<file path="config.mk">
export PLATFORM = asap7
export DESIGN_NAME = id_ex_stage_flat
export DESIGN_NICKNAME = d
export VERILOG_FILES = /design/src/rtl/ex_stage_pkg.sv /design/src/rtl/id_ex_stage_if.sv /design/src/rtl/id_ex_stage_forward_mux.sv /design/src/rtl/id_ex_stage.sv /design/src/flat_wrapper.sv
export SDC_FILE = /design/constraint.sdc
export NUM_CORES = 1
export LEC_CHECK = 0
export ABC_AREA = 0
export BUFFER_PORTS_ARGS = -buffer_cell BUFx2_ASAP7_75t_R
export CAP_MARGIN = 20
export CORE_MARGIN = 0.75
export CORE_UTILIZATION = 53
export CORNER = WC
export DETAILED_ROUTE_END_ITERATION = 8
export GPL_TIMING_DRIVEN = 0
export PLACE_DENSITY = 0.79
export SLEW_MARGIN = 20
export SYNTH_ARGS = -nofsm -noshare
export SYNTH_HDL_FRONTEND = slang
export SYNTH_SLANG_ARGS = --single-unit
</file>
<file path="constraint.sdc">
# times in ps, capacitances in fF
create_clock -name clk -period 695 [get_ports clk]
set_input_delay 173.75 -clock clk [delete_from_list [all_inputs] [get_ports clk]]
set_output_delay 173.75 -clock clk [all_outputs]
set_load 1 [all_outputs]
</file>
<file path="src/rtl/ex_stage_pkg.sv">
`default_nettype none
// +------------------------------------------------------------------+
// | ex_stage_pkg: shared control struct, zero register, ALU opcodes  |
// | Revision: 1.0                                                    |
// +------------------------------------------------------------------+
package ex_stage_pkg;

    localparam int unsigned XZR = 31;

    localparam logic [3:0] ALU_AND  = 4'b0000;
    localparam logic [3:0] ALU_ORR  = 4'b0001;
    localparam logic [3:0] ALU_ADD  = 4'b0010;
    localparam logic [3:0] ALU_SUB  = 4'b0110;
    localparam logic [3:0] ALU_PASS = 4'b0111;
    localparam logic [3:0] ALU_LSL  = 4'b1000;
    localparam logic [3:0] ALU_LSR  = 4'b1001;

    typedef struct packed {
        logic       alusrc;
        logic [3:0] alucontrol;
        logic       regwrite;
        logic       memread;
        logic       memwrite;
        logic       memtoreg;
        logic       branch;
    } ctrl_t;

endpackage
`default_nettype wire

</file>
<file path="src/rtl/id_ex_stage_if.sv">
`default_nettype none
// +------------------------------------------------------------------+
// | id_ex_stage_if: decode-to-EX valid/ready operand bus             |
// | Revision: 1.0                                                    |
// +------------------------------------------------------------------+
interface id_ex_stage_if #(
    parameter int N      = 64,
    parameter int REG_AW = 5
);
    import ex_stage_pkg::*;

    logic              id_valid;
    logic              id_ready;
    logic [N-1:0]      id_rd1;
    logic [N-1:0]      id_rd2;
    logic [N-1:0]      id_imm;
    logic [REG_AW-1:0] id_rn;
    logic [REG_AW-1:0] id_rm;
    logic [REG_AW-1:0] id_rd;
    ctrl_t             id_ctrl;

    modport master (
        output id_valid, id_rd1, id_rd2, id_imm, id_rn, id_rm, id_rd, id_ctrl,
        input  id_ready
    );

    modport slave (
        input  id_valid, id_rd1, id_rd2, id_imm, id_rn, id_rm, id_rd, id_ctrl,
        output id_ready
    );
endinterface
`default_nettype wire

</file>
<file path="src/rtl/id_ex_stage_forward_mux.sv">
`default_nettype none
// +------------------------------------------------------------------+
// | forward_mux: per-operand EX/MEM > MEM/WB > regfile source select |
// | Revision: 1.0                                                    |
// +------------------------------------------------------------------+
module forward_mux
    import ex_stage_pkg::*;
#(
    parameter int N      = 64,
    parameter int REG_AW = 5
) (
    input  wire logic [REG_AW-1:0] src,
    input  wire logic [N-1:0]      reg_val,
    input  wire logic              exmem_regwrite,
    input  wire logic [REG_AW-1:0] exmem_rd,
    input  wire logic [N-1:0]      exmem_result,
    input  wire logic              memwb_regwrite,
    input  wire logic [REG_AW-1:0] memwb_rd,
    input  wire logic [N-1:0]      memwb_result,
    output logic      [N-1:0]      fwd
);
    localparam logic [REG_AW-1:0] ZR = REG_AW'(XZR);

    logic w_src_live;

    assign w_src_live = (src != ZR);

    // EX/MEM is the younger producer, so it is checked first
    always_comb begin
        fwd = reg_val;
        if (w_src_live && exmem_regwrite && (exmem_rd == src)) begin
            fwd = exmem_result;
        end else if (w_src_live && memwb_regwrite && (memwb_rd == src)) begin
            fwd = memwb_result;
        end
    end
endmodule
`default_nettype wire

</file>
<file path="src/rtl/id_ex_stage.sv">
`default_nettype none
// +------------------------------------------------------------------+
// | id_ex_stage: ID/EX register with forwarding and load-use stall   |
// | Revision: 1.0                                                    |
// +------------------------------------------------------------------+
module id_ex_stage
    import ex_stage_pkg::*;
#(
    parameter int N      = 64,
    parameter int REG_AW = 5
) (
    input  wire logic              clk,
    input  wire logic              reset,
    id_ex_stage_if.slave           id_bus,
    input  wire logic              flush,
    input  wire logic              exmem_regwrite,
    input  wire logic [REG_AW-1:0] exmem_rd,
    input  wire logic [N-1:0]      exmem_result,
    input  wire logic              memwb_regwrite,
    input  wire logic [REG_AW-1:0] memwb_rd,
    input  wire logic [N-1:0]      memwb_result,
    output logic                   ex_valid,
    output logic      [N-1:0]      alu_a,
    output logic      [N-1:0]      alu_b,
    output logic      [3:0]        alu_control,
    output logic      [N-1:0]      ex_store_data,
    output logic      [REG_AW-1:0] ex_rd,
    output ctrl_t                  ex_ctrl
);
    localparam logic [REG_AW-1:0] ZR = REG_AW'(XZR);

    logic              valid_q, valid_d;
    ctrl_t             ctrl_q,  ctrl_d;
    logic [N-1:0]      rd1_q,   rd1_d;
    logic [N-1:0]      rd2_q,   rd2_d;
    logic [N-1:0]      imm_q,   imm_d;
    logic [REG_AW-1:0] rn_q,    rn_d;
    logic [REG_AW-1:0] rm_q,    rm_d;
    logic [REG_AW-1:0] rd_q,    rd_d;

    logic              stall;
    logic [N-1:0]      fwd_a;
    logic [N-1:0]      fwd_b;

    // rm only matters when it is really read as a register (not an immediate op) or is store data
    assign stall = valid_q && ctrl_q.memread && (rd_q != ZR) && id_bus.id_valid &&
                   ((rd_q == id_bus.id_rn) ||
                    ((rd_q == id_bus.id_rm) && (!id_bus.id_ctrl.alusrc || id_bus.id_ctrl.memwrite)));

    assign id_bus.id_ready = !stall;

    always_comb begin
        valid_d = valid_q;
        ctrl_d  = ctrl_q;
        rd1_d   = rd1_q;
        rd2_d   = rd2_q;
        imm_d   = imm_q;
        rn_d    = rn_q;
        rm_d    = rm_q;
        rd_d    = rd_q;
        if (!flush && id_bus.id_valid && !stall) begin
            valid_d = 1'b1;
            ctrl_d  = id_bus.id_ctrl;
            rd1_d   = id_bus.id_rd1;
            rd2_d   = id_bus.id_rd2;
            imm_d   = id_bus.id_imm;
            rn_d    = id_bus.id_rn;
            rm_d    = id_bus.id_rm;
            rd_d    = id_bus.id_rd;
        end else begin
            // Bubble: kill side effects, keep data fields as they were
            valid_d           = 1'b0;
            ctrl_d.regwrite   = 1'b0;
            ctrl_d.memread    = 1'b0;
            ctrl_d.memwrite   = 1'b0;
            ctrl_d.branch     = 1'b0;
            ctrl_d.alucontrol = 4'b0000;
        end
    end

    always_ff @(posedge clk or negedge reset) begin
        if (!reset) begin
            valid_q <= 1'b0;
            ctrl_q  <= '0;
            rd1_q   <= '0;
            rd2_q   <= '0;
            imm_q   <= '0;
            rn_q    <= '0;
            rm_q    <= '0;
            rd_q    <= '0;
        end else begin
            valid_q <= valid_d;
            ctrl_q  <= ctrl_d;
            rd1_q   <= rd1_d;
            rd2_q   <= rd2_d;
            imm_q   <= imm_d;
            rn_q    <= rn_d;
            rm_q    <= rm_d;
            rd_q    <= rd_d;
        end
    end

    forward_mux #(.N(N), .REG_AW(REG_AW)) u_fwd_a (
        .src            (rn_q),
        .reg_val        (rd1_q),
        .exmem_regwrite (exmem_regwrite),
        .exmem_rd       (exmem_rd),
        .exmem_result   (exmem_result),
        .memwb_regwrite (memwb_regwrite),
        .memwb_rd       (memwb_rd),
        .memwb_result   (memwb_result),
        .fwd            (fwd_a)
    );

    forward_mux #(.N(N), .REG_AW(REG_AW)) u_fwd_b (
        .src            (rm_q),
        .reg_val        (rd2_q),
        .exmem_regwrite (exmem_regwrite),
        .exmem_rd       (exmem_rd),
        .exmem_result   (exmem_result),
        .memwb_regwrite (memwb_regwrite),
        .memwb_rd       (memwb_rd),
        .memwb_result   (memwb_result),
        .fwd            (fwd_b)
    );

    assign ex_valid      = valid_q;
    assign ex_ctrl       = ctrl_q;
    assign ex_rd         = rd_q;
    assign alu_control   = ctrl_q.alucontrol;
    assign alu_a         = fwd_a;
    assign ex_store_data = fwd_b;
    assign alu_b         = ctrl_q.alusrc ? imm_q : fwd_b;
endmodule
`default_nettype wire

</file>
<file path="src/flat_wrapper.sv">
// flat-port wrapper written by rule: the top's interface ports become plain ports
module id_ex_stage_flat import ex_stage_pkg::*;
#(
    parameter int N      = 64,
    parameter int REG_AW = 5
)
  (clk, reset, flush, exmem_regwrite, exmem_rd, exmem_result, memwb_regwrite, memwb_rd, memwb_result, ex_valid, alu_a, alu_b, alu_control, ex_store_data, ex_rd, ex_ctrl, id_bus_id_valid, id_bus_id_rd1, id_bus_id_rd2, id_bus_id_imm, id_bus_id_rn, id_bus_id_rm, id_bus_id_rd, id_bus_id_ctrl, id_bus_id_ready);
  id_ex_stage_if #(.N(N), .REG_AW(REG_AW)) id_bus_i ();
  input  wire logic clk;
  input  wire logic reset;
  input  wire logic flush;
  input  wire logic exmem_regwrite;
  input  wire logic [REG_AW-1:0] exmem_rd;
  input  wire logic [N-1:0] exmem_result;
  input  wire logic memwb_regwrite;
  input  wire logic [REG_AW-1:0] memwb_rd;
  input  wire logic [N-1:0] memwb_result;
  output logic ex_valid;
  output logic      [N-1:0] alu_a;
  output logic      [N-1:0] alu_b;
  output logic      [3:0] alu_control;
  output logic      [N-1:0] ex_store_data;
  output logic      [REG_AW-1:0] ex_rd;
  output ctrl_t ex_ctrl;
  input wire logic [$bits(id_bus_i.id_valid)-1:0] id_bus_id_valid;
  input wire logic [$bits(id_bus_i.id_rd1)-1:0] id_bus_id_rd1;
  input wire logic [$bits(id_bus_i.id_rd2)-1:0] id_bus_id_rd2;
  input wire logic [$bits(id_bus_i.id_imm)-1:0] id_bus_id_imm;
  input wire logic [$bits(id_bus_i.id_rn)-1:0] id_bus_id_rn;
  input wire logic [$bits(id_bus_i.id_rm)-1:0] id_bus_id_rm;
  input wire logic [$bits(id_bus_i.id_rd)-1:0] id_bus_id_rd;
  input wire logic [$bits(id_bus_i.id_ctrl)-1:0] id_bus_id_ctrl;
  output wire logic [$bits(id_bus_i.id_ready)-1:0] id_bus_id_ready;
  assign id_bus_i.id_valid = id_bus_id_valid;
  assign id_bus_i.id_rd1 = id_bus_id_rd1;
  assign id_bus_i.id_rd2 = id_bus_id_rd2;
  assign id_bus_i.id_imm = id_bus_id_imm;
  assign id_bus_i.id_rn = id_bus_id_rn;
  assign id_bus_i.id_rm = id_bus_id_rm;
  assign id_bus_i.id_rd = id_bus_id_rd;
  assign id_bus_i.id_ctrl = id_bus_id_ctrl;
  assign id_bus_id_ready = id_bus_i.id_ready;
  id_ex_stage #(.N(N), .REG_AW(REG_AW)) u_core (.clk(clk), .reset(reset), .id_bus(id_bus_i), .flush(flush), .exmem_regwrite(exmem_regwrite), .exmem_rd(exmem_rd), .exmem_result(exmem_result), .memwb_regwrite(memwb_regwrite), .memwb_rd(memwb_rd), .memwb_result(memwb_result), .ex_valid(ex_valid), .alu_a(alu_a), .alu_b(alu_b), .alu_control(alu_control), .ex_store_data(ex_store_data), .ex_rd(ex_rd), .ex_ctrl(ex_ctrl));
endmodule
</file>
==> results.md <==
- Routed Antenna Nets: 0
- WP data required: roughly 520 ps
- Worst Skew: ~11 ps
- Pwr/cell area: 3239 mW/mm2
- CP bufs+invs: 4
- Clk pwr share: 26.7%
- Vias/cell: between 8 and 9
- Core area: roughly 430 um2
- Slew @ Worst Pin: approximately 150 ps
- Logic pwr share: 44.0%
- FMAX: between 1000 and 1500 MHz
- Hold Crit Class: in2async
- Cells after Synth: approximately 1,800
- Sequential-to-total area share from yosys stat: 36.16%
- Die area: a little under 500 um2
- Endpoint class of the critical path: output port
- Psw: ~0.33 mW
- Residual DRC: 0
- Design Area, Final: roughly 310 um2
- Final setup fails: between 150 and 200
- Global route overflow: 0
- Drt first-iter violations: ~620
- GRT Total Usage: between 15 and 20%
- Fin worst setup slack: -145.4 ps
- Ant. Diodes: 0
- Layout cell share with drive strength beyond 1: 58.15%
- TNS Setup: -24,534 ps
- Prevailing post-synth register cell: DFFASRHQNx1
- TritonCTS Buffers: 29
- Slew Limit Fails: 0
- Sw frac: about a third
- IO Count: between 500 and 600
- Initial Util: 53.71%
- Area Growth Syn to Fin: 37.47%
- Clk pin slew, worst setup/hold paths: 24 ps
- # port buffers: around 570
- Critical path arrival: between 600 and 700 ps
- Seq pwr share: ~29%
- CTS tree: built
- Slowest CP cell: DFFASRHQNx1
- WL final: between 8000 and 9000 um
- Dpl cell area: between 200 and 300 um2
- Post-synthesis simple-gate area fraction: between 5 and 6%
- RSZ-0062 raised after global routing: true
- Slew Limit Headroom: roughly 54%
- Syn avg cell area: roughly 0.13 um2
- Max IR drop VDD: about 1.5 mV
- Cts hold-fix bufs: 0
- Detailed-route wire length per cell: approximately 3.0 um
- Worst-Skew Late Latency: approximately 150 ps
- P_int: about 0.69 mW
- Compound-gate portion of the synthesized area: between 40% and 50%
- Syn. warnings: 1
- Vias in the first global route: a little over 20,000
- Synth area leader: DFFASRHQNx1
- Final core occ: 73.84%
- Max H-tree Level: 1
- Crit path launch type: register
- Final Hold Vio Count: 0
- CTS Buffer Depth: 3
- Post-synth ARST share: between 90% and 100%
- Crit Path Max Fanout: 8
- Adder-cell share of the synthesized area: 0%
- Critical Path Max Stage Delay: ~100 ps
- Commonest non-fill, non-tap cell in the layout: BUFx2
- Wire length on M4: about 1500 um
- M2 WL: approximately 2500 um
- Maxcap violations: 0
- CP Cell Sequence: BUFx3 > OR5x1 > AND5x2 > AND2x6 > BUFx12f > BUFx12f > AO21x1 > OAI22x1 > BUFx3
- Die W: 22.27 um
- Top-area cell type share of the netlist area: between 30% and 40%
- WS Path Type: reg2out
- Netlist cell types: 31
- Crit-path leading delay family: simple AND/OR/NAND/NOR gates
- Tcrit/Tclk final: 120.9%
- Core Rows: 76
- Commonest cells after routing, fill and taps aside: 488 x BUFx2, 288 x INVx1, 240 x OA211x2
- Via count: between 20,000 and 25,000
- Min Tclk post-route: roughly 840 ps
- Status: complete, but fails checks
- Largest family of logic cells by synthesized area: compound AO/OA/AOI/OAI gates
- Global-route wire length before repair: 12,130 um
- LEAKAGE: roughly 4000 nW
- Largest net degree at the start of global routing: 50
- Gpl congestion: roughly 0.64
- Synth area leaders: DFFASRHQNx1 36%, OA211x2 12%, AO21x2 8.9%
- Failing checks: negative setup slack
- Post-synthesis cell area: 228.5 um2
- CTS root buf: BUFx4
- Sink Count: between 200 and 250
- M3 Routed Length: 4011 um
- Drt pass-1 iters: 4
- # nets final: between 3,000 and 4,000
- Die extent in y: roughly 22 um
- Detail Placement HPWL: ~6400 um
- Tot Pwr: between 1 and 1.5 mW
- XOR/XNOR share of the synthesized area: ~1.8%
- FF+latch count, synth: 218
## layout make-up
cell class | instances | area [um2]
buffer | 178 | 23.93
clock buffer | 50 | 7.567
clock inverter | 3 | 0.2187
fill | 2266 | 111.3
inverter | 290 | 12.71
multi-input combinational | 1060 | 116.1
sequential | 218 | 82.64
tap | 152 | 4.432
tie | 218 | 9.535
timing repair buffer | 652 | 56.99
## synthesized netlist by cell type, types with 31 or more instances
cell	instances
INVx1	289
OA211x2	240
DFFASRHQNx1	218
AO21x2	200
OA21x2	135
AO21x1	133
BUFx2	132
AOI21x1	98
AND3x1	34
AO221x1	34
OR2x2	34
NAND2x1	33
OAI22x1	31
## state kept, by name (all words and copies together) (netlist names)
signal	flops
u_core.imm_q	64
u_core.rm_q	5
u_core.rd1_q	64
u_core.rn_q	5
u_core.rd2_q	64
u_core.alu_control	4
u_core.ex_rd	5
u_core.ex_valid	1
u_core.ex_ctrl	6
## kinds of logic after synthesis
group | count (synthesis)
other cells | 1
compound gates | 907
buf+inv | 475
simple gates | 127
flops | 218
xor+xnor | 25
## routing by layer
| layer | vias to the layer above | GRT usage [%] | part of all wire (%) |
|---|---|---|---|
| M1 | 7717 | - | - |
| M2 | 12019 | 42.69 | 30 |
| M3 | 2635 | 39.85 | 47 |
| M4 | 468 | 8.341 | 18 |
| M5 | 2 | 6.425 | 5.6 |
| M6 | 0 | 0 | 0.023 |
| M7 | - | 0 | 0 |
## final timing paths
check,from,endpoint,slack (ps),cells past startpoint
max,u_core.rm_q[0],alu_b[58],-145,9
min,reset,u_core.ex_rd[1],22,1
max reg2reg,u_core.ex_rd[3],u_core.imm_q[13],75,9
min reg2reg,u_core.imm_q[41],u_core.imm_q[41],83,1
max in group asynchronous,reset,u_core.rd1_q[38],479,3
min in group clk,id_bus_id_ctrl[8],u_core.alu_control[3],49,2
## timing repair
item,4_1_cts,5_1_grt
setup endpoints to repair,193,193
pin swaps,36,58
gates resized for setup,375,123
gates cloned,22,5
setup buffers,39,19
## through the flow
| stage | cells | worst slack [ps] | hold slack (ps) |
|---|---|---|---|
| floorplan | 1970 | 37.14 | 80.67 |
| global placement | 2694 | -186.6 | 83.78 |
| detailed placement | 2698 | -133.0 | 83.98 |
| CTS | 2811 | -140.2 | 20.90 |
| global route | 2821 | -164.8 | 12.00 |
| finish | 2821 | -145.4 | 22.23 |
## worst register-to-register path: stages (launching register included)
cell	delay, ps
DFFASRHQNx1	99
BUFx3	41
XNOR2x2	53
OR5x1	70
OA21x2	40
BUFx2	69
OAI21x1	52
BUFx3	61
BUFx3	57
AO21x2	43
## power groups by stage
stage	sequential, mW	combinational (mW)	clock (mW)
finish	0.298	0.447	0.272
global route	0.300	0.461	0.282
floorplan	0.298	0.263	0
global placement	0.304	0.386	0
CTS	0.298	0.430	0.271
detailed placement	0.303	0.392	0
Note: power is estimated with default switching activity, not from simulation.
